This run uses the IHP SG13G2 PDK with a modified .lib file. The gates' delay, capacitance and power values were changed, so the results differ from those of the original IHP SG13G2. The other PDK files (.lef, .gds, wire RC) are unchanged.

File: src/rtl/gr_bank_arbiter_if.sv
// Requester-side access channel of the general-register bank arbiter.
// The requester drives request and access fields; the arbiter returns ack, err and read data.
interface gr_bank_arbiter_if #(
  parameter int DATA_WIDTH = 8
);
  logic                  req;
  logic                  write;
  logic [DATA_WIDTH-1:0] addr;
  logic [DATA_WIDTH-1:0] wdata;
  logic                  ack;
  logic                  err;
  logic [DATA_WIDTH-1:0] rdata;

  modport master (
    output req, write, addr, wdata,
    input  ack, err, rdata
  );

  modport slave (
    input  req, write, addr, wdata,
    output ack, err, rdata
  );
endinterface

File: src/rtl/gr_bank_arbiter.sv
// Round-robin arbiter and sequencer for the shared general-register bank,
// serving the AMBA-side requester (r0) and the local core (r1) one access at a time.
module gr_bank_arbiter #(
  parameter int DATA_WIDTH = 8,
  parameter int NUM_REGS   = 16
) (
  input  logic                  SYS_CLK,
  input  logic                  rst,
  gr_bank_arbiter_if.slave      r0,
  gr_bank_arbiter_if.slave      r1,
  input  logic                  wr_lock,
  output logic                  busy,
  output logic                  read_flag,
  output logic                  write_flag,
  output logic [DATA_WIDTH-1:0] amba_addr,
  output logic [DATA_WIDTH-1:0] data_in,
  input  logic [DATA_WIDTH-1:0] data_out
);

  // One extra bit so the bound compares correctly even when NUM_REGS == 2**DATA_WIDTH.
  localparam logic [DATA_WIDTH:0] NUM_REGS_C = (DATA_WIDTH + 1)'(NUM_REGS);

  typedef enum logic [1:0] {
    IDLE    = 2'd0,
    ISSUE   = 2'd1,
    WAIT_RD = 2'd2,
    RESP    = 2'd3
  } state_e;

  state_e                state_r;
  logic                  last_grant_r;
  logic                  id_r;
  logic                  write_r;
  logic                  r0_ack_r;
  logic                  r0_err_r;
  logic [DATA_WIDTH-1:0] r0_rdata_r;
  logic                  r1_ack_r;
  logic                  r1_err_r;
  logic [DATA_WIDTH-1:0] r1_rdata_r;

  logic                  grant_valid_s;
  logic                  grant_id_s;
  logic                  sel_write_s;
  logic [DATA_WIDTH-1:0] sel_addr_s;
  logic [DATA_WIDTH-1:0] sel_wdata_s;
  logic                  illegal_s;

  assign r0.ack   = r0_ack_r;
  assign r0.err   = r0_err_r;
  assign r0.rdata = r0_rdata_r;
  assign r1.ack   = r1_ack_r;
  assign r1.err   = r1_err_r;
  assign r1.rdata = r1_rdata_r;

  // Grant selection and legality check for the request seen in IDLE.
  always_comb begin
    grant_valid_s = r0.req | r1.req;
    if (r0.req && r1.req) begin
      grant_id_s = ~last_grant_r;
    end else if (r1.req) begin
      grant_id_s = 1'b1;
    end else begin
      grant_id_s = 1'b0;
    end
    if (grant_id_s) begin
      sel_write_s = r1.write;
      sel_addr_s  = r1.addr;
      sel_wdata_s = r1.wdata;
    end else begin
      sel_write_s = r0.write;
      sel_addr_s  = r0.addr;
      sel_wdata_s = r0.wdata;
    end
    illegal_s = ({1'b0, sel_addr_s} >= NUM_REGS_C) ||
                (grant_id_s && sel_write_s && wr_lock);
  end

  // Access sequencer: every output is a register loaded on entry to the state it belongs to.
  always_ff @(posedge SYS_CLK or negedge rst) begin
    if (!rst) begin
      state_r      <= IDLE;
      last_grant_r <= 1'b1;
      id_r         <= 1'b0;
      write_r      <= 1'b0;
      busy         <= 1'b0;
      read_flag    <= 1'b0;
      write_flag   <= 1'b0;
      amba_addr    <= {DATA_WIDTH{1'b0}};
      data_in      <= {DATA_WIDTH{1'b0}};
      r0_ack_r     <= 1'b0;
      r0_err_r     <= 1'b0;
      r0_rdata_r   <= {DATA_WIDTH{1'b0}};
      r1_ack_r     <= 1'b0;
      r1_err_r     <= 1'b0;
      r1_rdata_r   <= {DATA_WIDTH{1'b0}};
    end else begin
      r0_ack_r   <= 1'b0;
      r0_err_r   <= 1'b0;
      r1_ack_r   <= 1'b0;
      r1_err_r   <= 1'b0;
      read_flag  <= 1'b0;
      write_flag <= 1'b0;
      case (state_r)
        IDLE: begin
          if (grant_valid_s) begin
            id_r         <= grant_id_s;
            write_r      <= sel_write_s;
            last_grant_r <= grant_id_s;
            busy         <= 1'b1;
            if (illegal_s) begin
              // Rejected accesses skip the bank entirely and answer next cycle.
              state_r <= RESP;
              if (grant_id_s) begin
                r1_ack_r   <= 1'b1;
                r1_err_r   <= 1'b1;
                r1_rdata_r <= {DATA_WIDTH{1'b0}};
              end else begin
                r0_ack_r   <= 1'b1;
                r0_err_r   <= 1'b1;
                r0_rdata_r <= {DATA_WIDTH{1'b0}};
              end
            end else begin
              state_r   <= ISSUE;
              amba_addr <= sel_addr_s;
              if (sel_write_s) begin
                write_flag <= 1'b1;
                data_in    <= sel_wdata_s;
              end else begin
                read_flag <= 1'b1;
              end
            end
          end else begin
            state_r <= IDLE;
            busy    <= 1'b0;
          end
        end
        ISSUE: begin
          if (write_r) begin
            state_r <= RESP;
            if (id_r) begin
              r1_ack_r   <= 1'b1;
              r1_rdata_r <= {DATA_WIDTH{1'b0}};
            end else begin
              r0_ack_r   <= 1'b1;
              r0_rdata_r <= {DATA_WIDTH{1'b0}};
            end
          end else begin
            state_r <= WAIT_RD;
          end
        end
        WAIT_RD: begin
          // Bank data is valid the cycle after read_flag.
          state_r <= RESP;
          if (id_r) begin
            r1_ack_r   <= 1'b1;
            r1_rdata_r <= data_out;
          end else begin
            r0_ack_r   <= 1'b1;
            r0_rdata_r <= data_out;
          end
        end
        RESP: begin
          state_r <= IDLE;
          busy    <= 1'b0;
        end
        default: begin
          state_r <= IDLE;
          busy    <= 1'b0;
        end
      endcase
    end
  end

endmodule

File: src/flat_wrapper.sv
// flat-port wrapper written by rule: the top's interface ports become plain ports
module gr_bank_arbiter_flat 
#(
  parameter int DATA_WIDTH = 8,
  parameter int NUM_REGS   = 16
)
  (SYS_CLK, rst, wr_lock, busy, read_flag, write_flag, amba_addr, data_in, data_out, r0_req, r0_write, r0_addr, r0_wdata, r0_ack, r0_err, r0_rdata, r1_req, r1_write, r1_addr, r1_wdata, r1_ack, r1_err, r1_rdata);
  gr_bank_arbiter_if #(.DATA_WIDTH(DATA_WIDTH)) r0_i ();
  gr_bank_arbiter_if #(.DATA_WIDTH(DATA_WIDTH)) r1_i ();
  input  logic SYS_CLK;
  input  logic rst;
  input  logic wr_lock;
  output logic busy;
  output logic read_flag;
  output logic write_flag;
  output logic [DATA_WIDTH-1:0] amba_addr;
  output logic [DATA_WIDTH-1:0] data_in;
  input  logic [DATA_WIDTH-1:0] data_out;
  input wire logic [$bits(r0_i.req)-1:0] r0_req;
  input wire logic [$bits(r0_i.write)-1:0] r0_write;
  input wire logic [$bits(r0_i.addr)-1:0] r0_addr;
  input wire logic [$bits(r0_i.wdata)-1:0] r0_wdata;
  output wire logic [$bits(r0_i.ack)-1:0] r0_ack;
  output wire logic [$bits(r0_i.err)-1:0] r0_err;
  output wire logic [$bits(r0_i.rdata)-1:0] r0_rdata;
  input wire logic [$bits(r1_i.req)-1:0] r1_req;
  input wire logic [$bits(r1_i.write)-1:0] r1_write;
  input wire logic [$bits(r1_i.addr)-1:0] r1_addr;
  input wire logic [$bits(r1_i.wdata)-1:0] r1_wdata;
  output wire logic [$bits(r1_i.ack)-1:0] r1_ack;
  output wire logic [$bits(r1_i.err)-1:0] r1_err;
  output wire logic [$bits(r1_i.rdata)-1:0] r1_rdata;
  assign r0_i.req = r0_req;
  assign r0_i.write = r0_write;
  assign r0_i.addr = r0_addr;
  assign r0_i.wdata = r0_wdata;
  assign r0_ack = r0_i.ack;
  assign r0_err = r0_i.err;
  assign r0_rdata = r0_i.rdata;
  assign r1_i.req = r1_req;
  assign r1_i.write = r1_write;
  assign r1_i.addr = r1_addr;
  assign r1_i.wdata = r1_wdata;
  assign r1_ack = r1_i.ack;
  assign r1_err = r1_i.err;
  assign r1_rdata = r1_i.rdata;
  gr_bank_arbiter #(.DATA_WIDTH(DATA_WIDTH), .NUM_REGS(NUM_REGS)) u_core (.SYS_CLK(SYS_CLK), .rst(rst), .r0(r0_i), .r1(r1_i), .wr_lock(wr_lock), .busy(busy), .read_flag(read_flag), .write_flag(write_flag), .amba_addr(amba_addr), .data_in(data_in), .data_out(data_out));
endmodule
File: config.mk
export PLATFORM = ihp-sg13g2
export DESIGN_NAME = gr_bank_arbiter_flat
export DESIGN_NICKNAME = d
export VERILOG_FILES = /design/src/rtl/gr_bank_arbiter_if.sv /design/src/rtl/gr_bank_arbiter.sv /design/src/flat_wrapper.sv
export SDC_FILE = /design/constraint.sdc
export NUM_CORES = 1
export LEC_CHECK = 0
export BUFFER_PORTS_ARGS = -buffer_cell sg13g2_buf_4
export CAP_MARGIN = 0
export CORE_MARGIN = 17
export CORE_UTILIZATION = 40
export CTS_CLUSTER_SIZE = 6
export DETAILED_ROUTE_END_ITERATION = 12
export LIB_FILES = /design/modified/sg13g2_stdcell_typ_1p20V_25C.lib
export PLACE_DENSITY = 0.68
export SLEW_MARGIN = 20
export SYNTH_ARGS = -nofsm -noshare
export SYNTH_HDL_FRONTEND = slang
export SYNTH_SLANG_ARGS = --single-unit
File: constraint.sdc
create_clock -name SYS_CLK -period 1.2 [get_ports SYS_CLK]
set_clock_uncertainty 0.1 [all_clocks]
set_input_delay 0.06 -clock SYS_CLK [delete_from_list [all_inputs] [get_ports SYS_CLK]]
set_output_delay 0.06 -clock SYS_CLK [all_outputs]
set_load 0.02 [all_outputs]
File: ihp-sg13g2_excerpts/config.mk
# Some lines of ihp-sg13g2/config.mk
# The design's config.mk overrides what is set with ?=.
export DONT_USE_CELLS += \
sg13g2_lgcp_1 \
sg13g2_sighold \
sg13g2_slgcp_1 \
sg13g2_dfrbp_2
export MIN_ROUTING_LAYER    ?= Metal2
export MAX_ROUTING_LAYER    ?= Metal5
File: ihp-sg13g2_excerpts/tech.lef
# Some lines of ihp-sg13g2/lef/sg13g2_tech.lef
LAYER Metal2
  TYPE ROUTING ;
  DIRECTION VERTICAL ;
  PITCH 0.48 ;
  WIDTH 0.20 ;
END Metal2
LAYER Metal3
  TYPE ROUTING ;
  DIRECTION HORIZONTAL ;
  PITCH 0.42 ;
  WIDTH 0.20 ;
END Metal3
LAYER Metal4
  TYPE ROUTING ;
  DIRECTION VERTICAL ;
  PITCH 0.48 ;
  WIDTH 0.20 ;
END Metal4
LAYER Metal5
  TYPE ROUTING ;
  DIRECTION HORIZONTAL ;
  PITCH 0.42 ;
  WIDTH 0.20 ;
END Metal5
# Some lines of ihp-sg13g2/lef/sg13g2_stdcell.lef
SITE CoreSite
  CLASS CORE ;
  SIZE 0.48 BY 3.78 ;
END CoreSite
File: ihp-sg13g2_excerpts/setRC.tcl
# Some lines of ihp-sg13g2/setRC.tcl
# Resistance in kohm and capacitance in pF, per um of wire. Final timing uses extracted values instead.
set_layer_rc -layer Metal2 -resistance 2.53519E-03 -capacitance 1.69121E-04
set_layer_rc -layer Metal3 -resistance 1.54329E-03 -capacitance 1.82832E-04
set_layer_rc -layer Metal4 -resistance 6.31424E-04 -capacitance 1.66454E-04
set_layer_rc -layer Metal5 -resistance 6.84051E-04 -capacitance 8.57431E-05
set_wire_rc -signal -resistance 2.07259E-03 -capacitance 1.73072E-04
set_wire_rc -clock -resistance 2.48603E-03 -capacitance 1.44812E-04
File: ihp-sg13g2_excerpts/modified/cells.lib
/* Modified .lib (not the original IHP SG13G2 values) */
/* An excerpt, not the whole library; the values are the modified ones that the flow read. Cells:
   for some kinds of gate, the type with the most total area after synthesis (run 1). Some cells of
   the worst setup path after synthesis (run 1) are included. Some of that path's arcs have their
   delay table, with only the index points near the path's slews and loads. Where several tables fit
   an arc's edges, the slowest sets its delay; tables that set no delay on this path are left out.
   Further tables are examples, with their first few index points only. Everything else is left out.
   */
/* /design/modified/sg13g2_stdcell_typ_1p20V_25C.lib (modified) */
library (sg13g2_stdcell_typ_1p20V_25C) {
  delay_model : table_lookup;
  capacitive_load_unit (1,pf);
  leakage_power_unit : "1pW";
  time_unit : "1ns";
  voltage_unit : "1V";
  nom_voltage : 1.2;
  power_lut_template (POWER_7x7ds1) {
    variable_1 : input_transition_time;
    variable_2 : total_output_net_capacitance;
  }
  lu_table_template (TIMING_DELAY_7x7ds1) {
    variable_1 : input_net_transition;
    variable_2 : total_output_net_capacitance;
  }
  power_lut_template (passive_POWER_7x1ds1) {
    variable_1 : input_transition_time;
  }
  cell (sg13g2_a21oi_1) {
    area : 9.072;
    cell_leakage_power : 151.11;
    pin (Y) {
      direction : "output";
      function : "!((A1*A2)+B1)";
      max_capacitance : 0.3;
      timing () {
        related_pin : "A1";
        timing_sense : negative_unate;
        timing_type : combinational;
        cell_rise (TIMING_DELAY_7x7ds1) {
          index_1 ("0.0186, 0.0966, 0.174");
          index_2 ("0.001, 0.0234, 0.039");
          values ( \
            "0.045972, 0.175129, 0.263361", \
            "0.0711948, 0.206939, 0.295587", \
            "0.0850019, 0.233683, 0.323459" \
          );
        }
      }
    }
    pin (A1) {
      direction : "input";
      capacitance : 0.00241114;
    }
    pin (A2) {
      direction : "input";
      capacitance : 0.00243959;
    }
    pin (B1) {
      direction : "input";
      capacitance : 0.00230263;
    }
  }
  cell (sg13g2_and2_1) {
    area : 9.072;
    cell_leakage_power : 127.977;
    pin (X) {
      direction : "output";
      function : "(A*B)";
      max_capacitance : 0.3;
      timing () {
        related_pin : "A";
        timing_sense : positive_unate;
        timing_type : combinational;
        cell_rise (TIMING_DELAY_7x7ds1) {
          index_1 ("0.0186, 0.0966");
          index_2 ("0.001, 0.0234");
          values ( \
            "0.053701, 0.109416", \
            "0.0797746, 0.136278" \
          );
        }
      }
    }
    pin (A) {
      direction : "input";
      capacitance : 0.00256799;
    }
    pin (B) {
      direction : "input";
      capacitance : 0.00256148;
    }
  }
  cell (sg13g2_buf_2) {
    area : 9.072;
    cell_leakage_power : 188.807;
    pin (X) {
      direction : "output";
      function : "A";
      max_capacitance : 0.6;
      timing () {
        related_pin : "A";
        timing_sense : positive_unate;
        timing_type : combinational;
        cell_rise (TIMING_DELAY_7x7ds1) {
          index_1 ("0.0186, 0.0966, 0.174");
          index_2 ("0.001, 0.0468, 0.078");
          values ( \
            "0.0588717, 0.132512, 0.178465", \
            "0.0981838, 0.172959, 0.218862", \
            "0.12362, 0.19995, 0.245924" \
          );
        }
      }
    }
    pin (A) {
      direction : "input";
      capacitance : 0.0017811;
    }
  }
  cell (sg13g2_dfrbpq_1) {
    area : 48.9888;
    cell_leakage_power : 413.518;
    pin (Q) {
      direction : "output";
      function : "IQ";
      max_capacitance : 0.3;
      timing () {
        related_pin : "CLK";
        timing_sense : non_unate;
        timing_type : rising_edge;
        cell_rise (TIMING_DELAY_7x7ds1) {
          index_1 ("0.0186, 0.0966, 0.174");
          index_2 ("0.001, 0.0234, 0.039");
          values ( \
            "0.139118, 0.197185, 0.235736", \
            "0.172556, 0.231135, 0.269789", \
            "0.195401, 0.253873, 0.292517" \
          );
        }
      }
    }
    pin (CLK) {
      direction : "input";
      capacitance : 0.00227114;
      internal_power () {
        rise_power (passive_POWER_7x1ds1) {
          index_1 ("0.0186, 0.0966, 0.174");
          values ( \
            "0.0079537, 0.00767556, 0.00769457" \
          );
        }
      }
    }
    pin (D) {
      direction : "input";
      capacitance : 0.00116409;
    }
    pin (RESET_B) {
      direction : "input";
      capacitance : 0.00417106;
    }
    ff (IQ,IQN) {
      clear : "RESET_B'";
      clocked_on : "CLK";
      next_state : "D";
    }
  }
  cell (sg13g2_inv_1) {
    area : 5.4432;
    cell_leakage_power : 85.6844;
    pin (Y) {
      direction : "output";
      function : "!(A)";
      max_capacitance : 0.3;
      timing () {
        related_pin : "A";
        timing_sense : negative_unate;
        timing_type : combinational;
        cell_rise (TIMING_DELAY_7x7ds1) {
          index_1 ("0.0186, 0.0966");
          index_2 ("0.001, 0.0234");
          values ( \
            "0.0261172, 0.107819", \
            "0.0505884, 0.161771" \
          );
        }
      }
    }
    pin (A) {
      direction : "input";
      capacitance : 0.00200722;
    }
  }
  cell (sg13g2_mux2_1) {
    area : 18.144;
    cell_leakage_power : 211.852;
    pin (X) {
      direction : "output";
      function : "(!S*A0)+(S*A1)";
      max_capacitance : 0.3;
      internal_power () {
        related_pin : "S";
        rise_power (POWER_7x7ds1) {
          index_1 ("0.0186, 0.0966");
          index_2 ("0.001, 0.0234");
          values ( \
            "0.00735218, 0.00766047", \
            "0.0072782, 0.00757085" \
          );
        }
      }
    }
    pin (A0) {
      direction : "input";
      capacitance : 0.00230786;
    }
    pin (A1) {
      direction : "input";
      capacitance : 0.00239423;
    }
    pin (S) {
      direction : "input";
      capacitance : 0.00419176;
    }
  }
  cell (sg13g2_mux2_2) {
    area : 19.9584;
    pin (X) {
      direction : "output";
      function : "(!S*A0)+(S*A1)";
      max_capacitance : 0.6;
      timing () {
        related_pin : "S";
        timing_sense : negative_unate;
        timing_type : combinational;
        when : "(A0 * !A1)";
        cell_rise (TIMING_DELAY_7x7ds1) {
          index_1 ("0.0966, 0.174");
          index_2 ("0.001, 0.0468");
          values ( \
            "0.167475, 0.248338", \
            "0.189244, 0.270007" \
          );
        }
      }
    }
    pin (A0) {
      direction : "input";
      capacitance : 0.00230083;
    }
    pin (A1) {
      direction : "input";
      capacitance : 0.00238647;
    }
    pin (S) {
      direction : "input";
      capacitance : 0.00418501;
    }
  }
  cell (sg13g2_nand2_2) {
    area : 10.8864;
    pin (Y) {
      direction : "output";
      function : "!(A*B)";
      max_capacitance : 0.6;
      timing () {
        related_pin : "B";
        timing_sense : negative_unate;
        timing_type : combinational;
        cell_fall (TIMING_DELAY_7x7ds1) {
          index_1 ("0.0186, 0.0966");
          index_2 ("0.001, 0.0468");
          values ( \
            "0.0419248, 0.166481", \
            "0.0716944, 0.212691" \
          );
        }
      }
    }
    pin (A) {
      direction : "input";
      capacitance : 0.00559162;
    }
    pin (B) {
      direction : "input";
      capacitance : 0.00571313;
    }
  }
  cell (sg13g2_nand2b_2) {
    area : 14.5152;
    pin (Y) {
      direction : "output";
      function : "!(!A_N*B)";
      max_capacitance : 0.6;
      timing () {
        related_pin : "A_N";
        timing_sense : positive_unate;
        timing_type : combinational;
        cell_rise (TIMING_DELAY_7x7ds1) {
          index_1 ("0.0186, 0.0966");
          index_2 ("0.001, 0.0468");
          values ( \
            "0.0848755, 0.170287", \
            "0.134142, 0.22034" \
          );
        }
      }
    }
    pin (A_N) {
      direction : "input";
      capacitance : 0.00219968;
    }
    pin (B) {
      direction : "input";
      capacitance : 0.00561566;
    }
  }
  cell (sg13g2_nand3_1) {
    area : 9.072;
    cell_leakage_power : 75.8508;
    pin (Y) {
      direction : "output";
      function : "!(A*B*C)";
      max_capacitance : 0.3;
    }
    pin (A) {
      direction : "input";
      capacitance : 0.00287977;
    }
    pin (B) {
      direction : "input";
      capacitance : 0.00300949;
    }
    pin (C) {
      direction : "input";
      capacitance : 0.00297917;
    }
  }
  cell (sg13g2_nor2_1) {
    area : 7.2576;
    cell_leakage_power : 126.873;
    pin (Y) {
      direction : "output";
      function : "!(A+B)";
      max_capacitance : 0.3;
    }
    pin (A) {
      direction : "input";
      capacitance : 0.00297987;
    }
    pin (B) {
      direction : "input";
      capacitance : 0.00286068;
    }
  }
  cell (sg13g2_nor2b_2) {
    area : 12.7008;
    pin (Y) {
      direction : "output";
      function : "!(A+!B_N)";
      max_capacitance : 0.6;
      timing () {
        related_pin : "B_N";
        timing_sense : positive_unate;
        timing_type : combinational;
        cell_rise (TIMING_DELAY_7x7ds1) {
          index_1 ("0.0186, 0.0966");
          index_2 ("0.001, 0.0468");
          values ( \
            "0.0934832, 0.254639", \
            "0.138735, 0.300031" \
          );
        }
      }
    }
    pin (A) {
      direction : "input";
      capacitance : 0.00555822;
    }
    pin (B_N) {
      direction : "input";
      capacitance : 0.00262686;
    }
  }
  cell (sg13g2_o21ai_1) {
    area : 9.072;
    cell_leakage_power : 107.644;
    pin (Y) {
      direction : "output";
      function : "!((A1+A2)*B1)";
      max_capacitance : 0.3;
      timing () {
        related_pin : "A1";
        timing_sense : negative_unate;
        timing_type : combinational;
        cell_rise (TIMING_DELAY_7x7ds1) {
          index_1 ("0.0186, 0.0966");
          index_2 ("0.001, 0.0234, 0.039");
          values ( \
            "0.046789, 0.156539, 0.231689", \
            "0.0667438, 0.179222, 0.25457" \
          );
        }
      }
      internal_power () {
        related_pin : "B1";
        rise_power (POWER_7x7ds1) {
          index_1 ("0.0186, 0.0966");
          index_2 ("0.001, 0.0234");
          values ( \
            "0.00201958, 0.00263202", \
            "0.00183669, 0.00235055" \
          );
        }
      }
    }
    pin (A1) {
      direction : "input";
      capacitance : 0.00330412;
    }
    pin (A2) {
      direction : "input";
      capacitance : 0.00327379;
    }
    pin (B1) {
      direction : "input";
      capacitance : 0.00314544;
    }
  }
  cell (sg13g2_or4_1) {
    area : 14.5152;
    cell_leakage_power : 89.3585;
    pin (X) {
      direction : "output";
      function : "(A+B+C+D)";
      max_capacitance : 0.3;
      timing () {
        related_pin : "A";
        timing_sense : positive_unate;
        timing_type : combinational;
        cell_rise (TIMING_DELAY_7x7ds1) {
          index_1 ("0.0186, 0.0966");
          index_2 ("0.001, 0.0234");
          values ( \
            "0.063497, 0.12896", \
            "0.103992, 0.169311" \
          );
        }
      }
    }
    pin (A) {
      direction : "input";
      capacitance : 0.00175974;
    }
    pin (B) {
      direction : "input";
      capacitance : 0.00169806;
    }
    pin (C) {
      direction : "input";
      capacitance : 0.00167579;
    }
    pin (D) {
      direction : "input";
      capacitance : 0.00161996;
    }
  }
}
(results with the modified .lib)
**The excerpt's cells in the synthesized netlist (run 1)**

Cells by type:

| library cell | number | area (µm²) |
|---|---|---|
| dfrbpq_1 | 44 | 2155.5 |
| mux2_1 | 25 | 453.6 |
| o21ai_1 | 21 | 190.5 |
| nand3_1 | 17 | 154.2 |
| inv_1 | 21 | 114.3 |
| a21oi_1 | 9 | 81.6 |
| and2_1 | 6 | 54.4 |
| buf_2 | 5 | 45.4 |
| or4_1 | 2 | 29.0 |
| nor2_1 | 3 | 21.8 |
| mux2_2 | 1 | 20.0 |
| nand2b_2 | 1 | 14.5 |
| nor2b_2 | 1 | 12.7 |
| nand2_2 | 1 | 10.9 |
| other types (11) | 20 | 217.7 |
| total | 177 | 3576.2 |

**Cell delays on the worst setup path before layout (run 1)**

No wires, ideal clock.

- Path kind: register to register
- Clock arrival at the launching flip-flop: 0.0000 ns

Arcs:

| library cell | arc | transitions | slew at the input (ns) | load (pF) | arc delay (ns) | output arrival (ns) |
|---|---|---|---|---|---|---|
| dfrbpq_1 | CLK->Q | rise->rise | 0.0000 | 0.0043 | 0.1396 | 0.1396 |
| nand2b_2 | A_N->Y | rise->rise | 0.0265 | 0.0110 | 0.1086 | 0.2482 |
| nand2_2 | B->Y | rise->fall | 0.0506 | 0.0270 | 0.1286 | 0.3767 |
| mux2_2 | S->X | fall->rise | 0.1147 | 0.0083 | 0.1854 | 0.5622 |
| nor2b_2 | B_N->Y | rise->rise | 0.0460 | 0.0169 | 0.1654 | 0.7276 |
| mux2_1 | S->X | rise->fall | 0.1087 | 0.0012 | 0.1828 | 0.9104 |

- Data arrival time: 0.9104 ns
- Data required time: 0.9913 ns
- Slack: 0.0808 ns

(results with the modified .lib)
==> impl_metrics.py, run 1 <==
metrics = {
    "outcome": {
        "outcome": "completed",
    },
    "clock_tree": {
        "cts_buffers": 9,
        "clock_sinks": 44,
        "htreeDepth": 3,
        "clk_pin_slew_ns": 0.05,
        "cts_buffer_depth": 2,
        "cts_tree": "built",
        "root_buffer": "buf_4",
        "clock_latency_ns": 0.23,
    },
    "cells_and_area": {
        "drive_above_1_share": 0.384,
        "area_growth_pct": 51.5,
        "num_antenna_cells": 0,
        "final_common_cell": "buf_4",
        "layout.nets": 355,
        "layout_common_cells": "buf_4 (99), dfrbpq_1 (44), mux2_1 (25)",
    },
    "detailed_routing": {
        "wirelength_mm": 7.73,
        "dr.pass1.iters": 4,
        "via_per_inst": 5.21,
        "avgRoutedWirePerCell_um": 24.9,
        "drc": 0,
        "via_count": 1615,
        "drtIter0Drc": 74,
        "postRouteAntennaNets": 0,
    },
    "yosys": {
        "synth_top_cells_by_area": "dfrbpq_1 (60%), mux2_1 (13%), o21ai_1 (5.3%), nand3_1 (4.3%), inv_1 (3.2%)",
        "yosysWarnings": 1,
        "ys_seq_area_frac": 0.603,
        "syn_area_um2": 3580,
        "netlist-cell-type-count": 25,
        "yosysTopAreaCellShare": 0.603,
        "syn_nets": 224,
        "synth_cells": 177,
        "synth_ff_type": "dfrbpq_1",
        "ys_seq_elements": 44,
        "synth_top_area_cell": "dfrbpq_1",
        "syn_avg_cell_area_um2": 20.2,
    },
    "floorplan": {
        "core_um2": 8530,
        "start_util": 0.419,
        "fp.dieW_um": 129,
        "die-area_um2": 16500,
        "rows": 24,
        "nWellTaps": 0,
        "io-pin-count": 86,
        "die_y_um": 129,
    },
    "setup_path": {
        "worstPathCellList": "dlygate4sd3_1 -> buf_4 -> nand2_2 -> mux2_2 -> nor2b_2 -> mux2_1",
        "worst_path_max_delay_cell": "dlygate4sd3_1",
        "critical_path_class": "input pin to flop",
        "worst-path-max-fanout": 5,
        "r2r_slack_ns": 0.07,
        "path_buf_inv": 2,
        "cp-end-kind": "flop",
        "max_stage_delay_ns": 0.36,
        "critical_path.top_delay_family": "buffers and inverters",
        "worst_setup_path_start_kind": "input pin",
        "arrival_ns": 1.18,
        "required_ns": 1.22,
    },
    "sta": {
        "setup_tns_ns": 0,
        "slew_violations": 0,
        "hold_viol": 0,
        "rsz0062_at_grt": "false",
        "maxClockFrequency_ghz": 0.868,
        "tightest_slew_ns": 0.191,
        "drv_fanout": 0,
        "slew_headroom": 0.924,
        "setup_ws_ns": 0.0475,
        "post-route-period-util": 0.960,
        "min_period_ns": 1.15,
        "setup_viol": 0,
    },
    "grt": {
        "antenna_found_initial": 0,
        "grt_first_pass_wirelength_mm": 11.4,
        "grt.total_usage": 0.0646,
        "grt_overflow": 0,
        "grt_max_degree": 9,
        "first_global_vias": 1745,
    },
    "power_and_ir_drop": {
        "power_frac_seq": 0.495,
        "clkPwrFrac": 0.134,
        "vdd_drop_max_mv": 4.21,
        "p_per_area_nw_per_um2": 758,
        "sw_frac_of_total": 0.305,
        "p_sw_w": 0.00125,
        "p_int_w": 0.00285,
        "p_comb_frac": 0.371,
        "power.leakage_nw": 201,
    },
    "place": {
        "hpwl_mm": 6.18,
        "gp_congestion": 0.490,
        "place.port_buffers": 85,
        "dp_slack_ns": 0.0213,
    },
    "worst_hold_path": {
        "min-delay-path-class": "input pin to flop",
    },
    "job": {
        "maxCapViolations": 0,
    },
}
## worst min-delay path: stages
cell and delay [ns]:
buf_4 0.07, mux2_1 0.09, mux2_1 0.08
## synthesized netlist by cell type (2+ instances only)
master / n
buf_2: 5
a21o_1: 2
nand2b_1: 2
nor2b_1: 2
a21oi_1: 9
mux2_1: 25
o21ai_1: 21
nand3_1: 17
and2_1: 6
or4_1: 2
inv_1: 21
dfrbpq_1: 44
nand2_1: 6
nor2_1: 3
nor2_2: 2
## cell families (layout without fill, tap and decap cells)
| family | count (synthesis) | in the layout | share of synthesized area |
|---|---|---|---|
| buffers and inverters | 28 | 161 | 0.0533 |
| flip-flops | 44 | 44 | 0.603 |
| AO/OA/AOI/OAI | 33 | 33 | 0.0873 |
| AND/OR/NAND/NOR | 46 | 46 | 0.124 |
| multiplexers | 26 | 26 | 0.132 |
## per-stage QoR
stage	hold WS, ns	instances	utilization	instance area (um2)	power (W)
floorplan	0.0463	177	-	3580	0.00287
global placement	0.122	279	0.577	4920	0.00352
detailed placement	0.125	279	0.577	4920	0.00353
CTS	0.0184	307	0.628	5360	0.00412
global route	0.00426	310	0.635	5420	0.00437
finish	0.0263	310	0.635	5420	0.00410
## final cells by class
type / count / area, um2
fillers: 436 / 3120
flip-flops and latches: 44 / 2160
repair buffers: 127 / 1710
multi-input cells: 105 / 1250
clock buffers: 13 / 189
inverters: 21 / 114
## sequential cells by signal, indices dropped and copies added, names as in the netlist
| register | count |
|---|---|
| u_core.read_flag | 1 |
| u_core.r0.rdata | 8 |
| u_core.id_r | 1 |
| u_core.r1.rdata | 8 |
| u_core.busy | 1 |
| u_core.write_flag | 1 |
| u_core.state_r | 2 |
| u_core.r1.ack | 1 |
| u_core.amba_addr | 8 |
| u_core.r1.err | 1 |
| u_core.last_grant_r | 1 |
| u_core.data_in | 8 |
| u_core.r0.ack | 1 |
| u_core.write_r | 1 |
| u_core.r0.err | 1 |
## worst paths after layout
check,from,endpoint,cells past startpoint
max,r1_req,u_core.amba_addr[0],6
min,r0_wdata[2],u_core.data_in[2],3
max reg2reg,u_core.last_grant_r,u_core.amba_addr[0],5
min reg2reg,u_core.amba_addr[4],u_core.amba_addr[4],1
max in group asynchronous,rst,u_core.r0.rdata[2],4
min in group asynchronous,rst,u_core.amba_addr[6],2
## power by group through the flow
stage	registers (W)	clock network, W	logic (W)
3_5_place_dp	0.00204	0	0.00149
3_3_place_gp	0.00204	0	0.00148
6_report	0.00203	0.000550	0.00152
4_1_cts	0.00203	0.000573	0.00152
2_1_floorplan	0.00220	0	0.000672
5_1_grt	0.00207	0.000625	0.00167
## per-layer routing
metal | global-route usage | vias up | wire length, um
Metal1 | - | 898 | -
Metal2 | 0.173 | 707 | 4660
Metal3 | 0.0945 | 10 | 3030
Metal4 | 0 | 0 | 33
Metal5 | 0 | - | 0
## what timing repair did
action	CTS	global route
setup buffers	0	3
setup endpoints to repair	0	21
resized for setup	0	7
hold buffers	15	0
hold endpoints to repair	26	0
Note: power is estimated with default switching activity, not from simulation.
==> inputs of run 2 (changes only) <==
--- a/config.mk
+++ b/config.mk
@@ -9,10 +9,12 @@
 export CAP_MARGIN = 0
 export CORE_MARGIN = 17
 export CORE_UTILIZATION = 40
+export CTS_CLUSTER_DIAMETER = 120
 export CTS_CLUSTER_SIZE = 6
 export DETAILED_ROUTE_END_ITERATION = 12
 export LIB_FILES = /design/modified/sg13g2_stdcell_typ_1p20V_25C.lib
 export PLACE_DENSITY = 0.68
+export RECOVER_POWER = 100
 export SLEW_MARGIN = 20
 export SYNTH_ARGS = -nofsm -noshare
 export SYNTH_HDL_FRONTEND = slang
(results with the modified .lib)
==> impl_metrics.py, run 2 (same netlist as run 1, synthesis figures left out) <==
metrics = {
    "outcome": {
        "outcome": "completed",
    },
    "detailed_routing": {
        "drtIter0Drc": 78,
        "via_per_inst": 5.32,
        "drc": 0,
        "postRouteAntennaNets": 0,
        "dr.pass1.iters": 4,
        "avgRoutedWirePerCell_um": 24.9,
        "via_count": 1648,
        "wirelength_mm": 7.71,
    },
    "sta": {
        "maxClockFrequency_ghz": 0.867,
        "hold_viol": 0,
        "rsz0062_at_grt": "false",
        "tightest_slew_ns": 0.196,
        "drv_fanout": 0,
        "setup_viol": 0,
        "setup_tns_ns": 0,
        "post-route-period-util": 0.961,
        "slew_headroom": 0.922,
        "slew_violations": 0,
        "setup_ws_ns": 0.0471,
        "min_period_ns": 1.15,
        "whs_ns": 0.0250,
    },
    "floorplan": {
        "die_y_um": 129,
        "io-pin-count": 86,
        "die-area_um2": 16500,
        "start_util": 0.419,
        "nWellTaps": 0,
        "rows": 24,
        "fp.dieW_um": 129,
        "core_um2": 8530,
    },
    "clock_tree": {
        "clock_sinks": 44,
        "htreeDepth": 3,
        "cts_buffer_depth": 2,
        "cts_buffers": 9,
        "root_buffer": "buf_4",
        "clock_latency_ns": 0.23,
        "cts_tree": "built",
        "clk_pin_slew_ns": 0.04,
    },
    "grt": {
        "grt_util_metal4": 0,
        "grtUsagemetal3": 0.0945,
        "grt.total_usage": 0.0646,
        "grt_first_pass_wirelength_mm": 11.4,
        "grt_overflow": 0,
        "grtUsagemetal2": 0.173,
        "grt_busiest_layer": "Metal2",
        "first_global_vias": 1745,
        "antenna_found_initial": 0,
        "grt_max_degree": 9,
    },
    "power_and_ir_drop": {
        "power.leakage_nw": 204,
        "p_per_area_nw_per_um2": 768,
        "vdd_drop_max_mv": 4.81,
    },
    "cells_and_area": {
        "final_common_cell": "buf_1",
        "area_growth_pct": 42.9,
        "layout.nets": 355,
        "fin_util": 0.599,
        "drive_above_1_share": 0.242,
        "layout_common_cells": "buf_1 (60), buf_4 (58), dfrbpq_1 (44)",
        "final_cell_area_um2": 5110,
        "num_antenna_cells": 0,
    },
    "setup_path": {
        "critical_path_class": "input pin to flop",
        "cp-end-kind": "flop",
        "path_buf_inv": 2,
        "worstPathCellList": "dlygate4sd3_1 -> buf_4 -> nand2_2 -> mux2_2 -> nor2b_2 -> mux2_1",
        "arrival_ns": 1.18,
        "critical_path.top_delay_family": "buffers and inverters",
        "required_ns": 1.22,
        "worst_setup_path_start_kind": "input pin",
        "worst_path_max_delay_cell": "dlygate4sd3_1",
        "worst-path-max-fanout": 5,
        "max_stage_delay_ns": 0.36,
    },
    "job": {
        "maxCapViolations": 0,
    },
    "place": {
        "hpwl_mm": 6.18,
        "place.port_buffers": 85,
        "gp_congestion": 0.490,
        "dp_slack_ns": 0.0213,
        "place_area_um2": 4920,
    },
    "worst_hold_path": {
        "min-delay-path-class": "input pin to flop",
    },
}
run 2: cell types whose count changed in the layout (fill, tap and decap cells not counted):
| cell | change |
|---|---|
| a21oi_2 | -1 |
| buf_1 | +43 |
| buf_4 | -41 |
| a21oi_1 | +1 |
| buf_2 | -2 |
run 2: what timing repair did:
item	CTS	global route
setup buffers	0	3
setup endpoints to repair	0	21
endpoints found under the hold margin	26	0
hold buffers	15	0
resized for setup	0	7
run 2: worst min-delay path, stage by stage:
cell and delay, ns:
buf_4 0.07, mux2_1 0.09, mux2_1 0.08
run 2: where the power goes:
group / switching, W / internal [W] / total (W)
Combinational: 0.000823 / 0.000534 / 0.00136
Sequential: 0.000130 / 0.00189 / 0.00202
Clock: 0.000277 / 0.000275 / 0.000553
run 2: path summary, 6_finish.rpt:
kind | from | to | cells past startpoint | slack [ns]
max | r1_req | u_core.amba_addr[0] | 6 | 0.05
min | r0_wdata[2] | u_core.data_in[2] | 3 | 0.03
max reg2reg | u_core.last_grant_r | u_core.amba_addr[0] | 5 | 0.07
min reg2reg | u_core.amba_addr[6] | u_core.amba_addr[6] | 1 | 0.13
max in group asynchronous | rst | u_core.r0.rdata[2] | 4 | 0.11
min in group asynchronous | rst | u_core.amba_addr[6] | 2 | 0.40
run 2: layout make-up:
class / instances / area [um2]
Fill cell: 460 / 3420
Sequential cell: 44 / 2160
Timing Repair Buffer: 127 / 1410
Multi-Input combinational cell: 105 / 1240
Clock buffer: 13 / 189
Inverter: 21 / 114
run 2: metrics by stage:
step                      cells  total power, W
final                       310         0.00393
after global routing        310         0.00419
after CTS                   307         0.00412
after detailed placement    279         0.00353
after global placement      279         0.00352
after floorplan             177         0.00287
run 2: layer usage:
layer,routed length [um],part of all wire
Metal2,4610,0.60
Metal3,3020,0.39
Metal4,72,0.0093
Metal5,0,0
==> inputs of run 3 (changes only) <==
--- a/config.mk
+++ b/config.mk
@@ -12,6 +12,7 @@
 export CTS_CLUSTER_DIAMETER = 120
 export CTS_CLUSTER_SIZE = 6
 export DETAILED_ROUTE_END_ITERATION = 12
+export GPL_TIMING_DRIVEN = 0
 export LIB_FILES = /design/modified/sg13g2_stdcell_typ_1p20V_25C.lib
 export PLACE_DENSITY = 0.68
 export RECOVER_POWER = 100
(results with the modified .lib)
==> impl_metrics.py, run 3 (same netlist as run 1, synthesis figures left out) <==
metrics = {
    "cells_and_area": {
        "fillCellCount": 438,
        "drive_above_1_share": 0.344,
        "final_cells": 311,
        "num_antenna_cells": 0,
        "ff_latch_area_um2": 2160,
        "final_common_cell": "buf_4",
        "layout.nets": 356,
        "multi_input_area_um2": 1250,
        "area_growth_pct": 49.3,
        "layout_common_cells": "buf_4 (85), dfrbpq_1 (44), buf_1 (32)",
    },
    "grt": {
        "grt_overflow": 0,
        "first_global_vias": 1779,
        "antenna_found_initial": 0,
        "grt.total_usage": 0.0686,
        "grt_first_pass_wirelength_mm": 12.1,
        "grt_max_degree": 9,
    },
    "place": {
        "dp.cells": 276,
        "hpwl_mm": 6.24,
        "place.port_buffers": 85,
        "gp_congestion": 0.490,
    },
    "floorplan": {
        "core_um2": 8530,
        "nWellTaps": 0,
        "start_util": 0.419,
        "die-area_um2": 16500,
        "fp.dieW_um": 129,
        "io-pin-count": 86,
        "die_y_um": 129,
        "rows": 24,
    },
    "power_and_ir_drop": {
        "power.leakage_nw": 202,
        "sw_frac_of_total": 0.308,
        "vdd_drop_max_mv": 6.17,
        "p_int_w": 0.00285,
        "clkPwrFrac": 0.131,
        "p_per_area_nw_per_um2": 773,
        "p_comb_frac": 0.386,
        "p_sw_w": 0.00127,
        "power_frac_seq": 0.483,
        "power.total_w": 0.00413,
    },
    "sta": {
        "hold_viol": 0,
        "post-route-period-util": 0.973,
        "drv_fanout": 0,
        "tightest_slew_ns": 0.297,
        "setup_viol": 0,
        "rsz0062_at_grt": "true",
        "slew_headroom": 0.882,
        "min_period_ns": 1.17,
        "setup_tns_ns": 0,
        "slew_violations": 0,
        "maxClockFrequency_ghz": 0.857,
    },
    "setup_path": {
        "path_buf_inv": 2,
        "worstPathCellList": "nand2b_2 -> nand2_2 -> buf_1 -> nand3_1 -> a21oi_2 -> buf_8 -> mux2_1",
        "r2r_slack_ns": 0.03,
        "cp-end-kind": "flop",
        "regToRegStartpoint": "u_core.last_grant_r",
        "r2r-end": "u_core.data_in[3]",
        "crit_end": "u_core.data_in[3]",
        "critical_path.top_delay_family": "simple AND/OR/NAND/NOR gates",
        "max_stage_delay_ns": 0.16,
        "required_ns": 1.22,
        "worst-path-max-fanout": 8,
        "worst-path-stages": 7,
        "worst_setup_path_start_kind": "flop",
        "r2r_cells": 7,
        "critical_path_class": "flop to flop",
        "worst_path_max_delay_cell": "dfrbpq_1",
        "crit_start": "u_core.last_grant_r",
        "arrival_ns": 1.19,
    },
    "clock_tree": {
        "cts_buffer_depth": 2,
        "cts_tree": "built",
        "clock_sinks": 44,
        "cts_buffers": 9,
        "clock_latency_ns": 0.22,
        "clk_pin_slew_ns": 0.04,
        "root_buffer": "buf_4",
        "htreeDepth": 3,
    },
    "detailed_routing": {
        "wirelength_mm": 8.03,
        "dr.pass1.iters": 4,
        "drtIter0Drc": 42,
        "via_count": 1622,
        "avgRoutedWirePerCell_um": 25.8,
        "via_per_inst": 5.22,
        "drc": 0,
        "postRouteAntennaNets": 0,
    },
    "worst_hold_path": {
        "min-delay-path-class": "input pin to flop",
        "hold_depth": 3,
    },
    "outcome": {
        "outcome": "completed",
    },
    "job": {
        "maxCapViolations": 0,
    },
}
[run 3: cell types whose count changed in the layout (fill, tap and decap cells not counted)]
cell	previous run	this run
a21oi_1	9	8
a21oi_2	1	2
inv_1	21	20
buf_1	60	32
buf_2	6	7
buf_4	58	85
inv_2	0	1
buf_8	1	2
nor2_1	3	2
dlygate4sd2_1	0	2
nor2_2	2	3
dlygate4sd3_1	15	13
[run 3: worst min path at each step]
stage / startpoint / to / slack [ns]
CTS: r0_wdata[4] / u_core.data_in[4] / 0.02
global placement: data_out[5] / u_core.r1.rdata[5] / 0.12
global route: r0_wdata[1] / u_core.data_in[1] / 0.008
floorplan: rst / u_core.amba_addr[0] / 0.05
detailed placement: data_out[6] / u_core.r0.rdata[6] / 0.13
finish: r0_wdata[4] / u_core.data_in[4] / 0.03
[run 3: final cells by class]
cell class,instances,share of cell area
inverters,21,0.0217
repair buffers,122,0.294
flip-flops and latches,44,0.404
multi-input cells,105,0.234
clock buffers,13,0.0353
plain buffers,6,0.0109
[run 3: what timing repair did]
action | 4_1_cts | 5_1_grt
hold buffers | 14 | 0
endpoints found under the hold margin | 21 | 0
gates resized for setup | 14 | 9
endpoints found under the setup margin | 36 | 29
setup buffers | 3 | 6
pin swaps | 3 | 5
[run 3: worst register-to-register path: stages (launching register included)]
cell      delay (ns)
dfrbpq_1        0.16
nand2b_2        0.14
nand2_2         0.08
buf_1           0.09
nand3_1         0.13
a21oi_2         0.11
buf_8           0.10
mux2_1          0.16
[run 3: power by group through the flow]
| stage | Sequential, W | Combinational, W | Clock (W) |
|---|---|---|---|
| detailed placement | 0.00202 | 0.00152 | 0 |
| floorplan | 0.00220 | 0.000672 | 0 |
| finish | 0.00199 | 0.00159 | 0.000541 |
| global placement | 0.00201 | 0.00146 | 0 |
| global route | 0.00203 | 0.00175 | 0.000622 |
| CTS | 0.00201 | 0.00162 | 0.000561 |
[run 3: through the flow]
stage	hold WS, ns	cell area [um2]	setup slack (ns)	utilization
6_report	0.0270	5340	0.0326	0.626
2_1_floorplan	0.0463	3580	0.0808	-
5_1_grt	0.00762	5340	-0.0299	0.626
3_5_place_dp	0.126	4910	-0.281	0.575
3_3_place_gp	0.124	4810	-0.0502	0.564
4_1_cts	0.0175	5410	0.00409	0.634
[run 3: layer usage]
layer / up-vias / routed length (um) / global-route usage
Metal1: 906 / - / -
Metal2: 708 / 4940 / 0.185
Metal3: 8 / 3030 / 0.0998
Metal4: 0 / 59 / 0
Metal5: - / 0 / 0
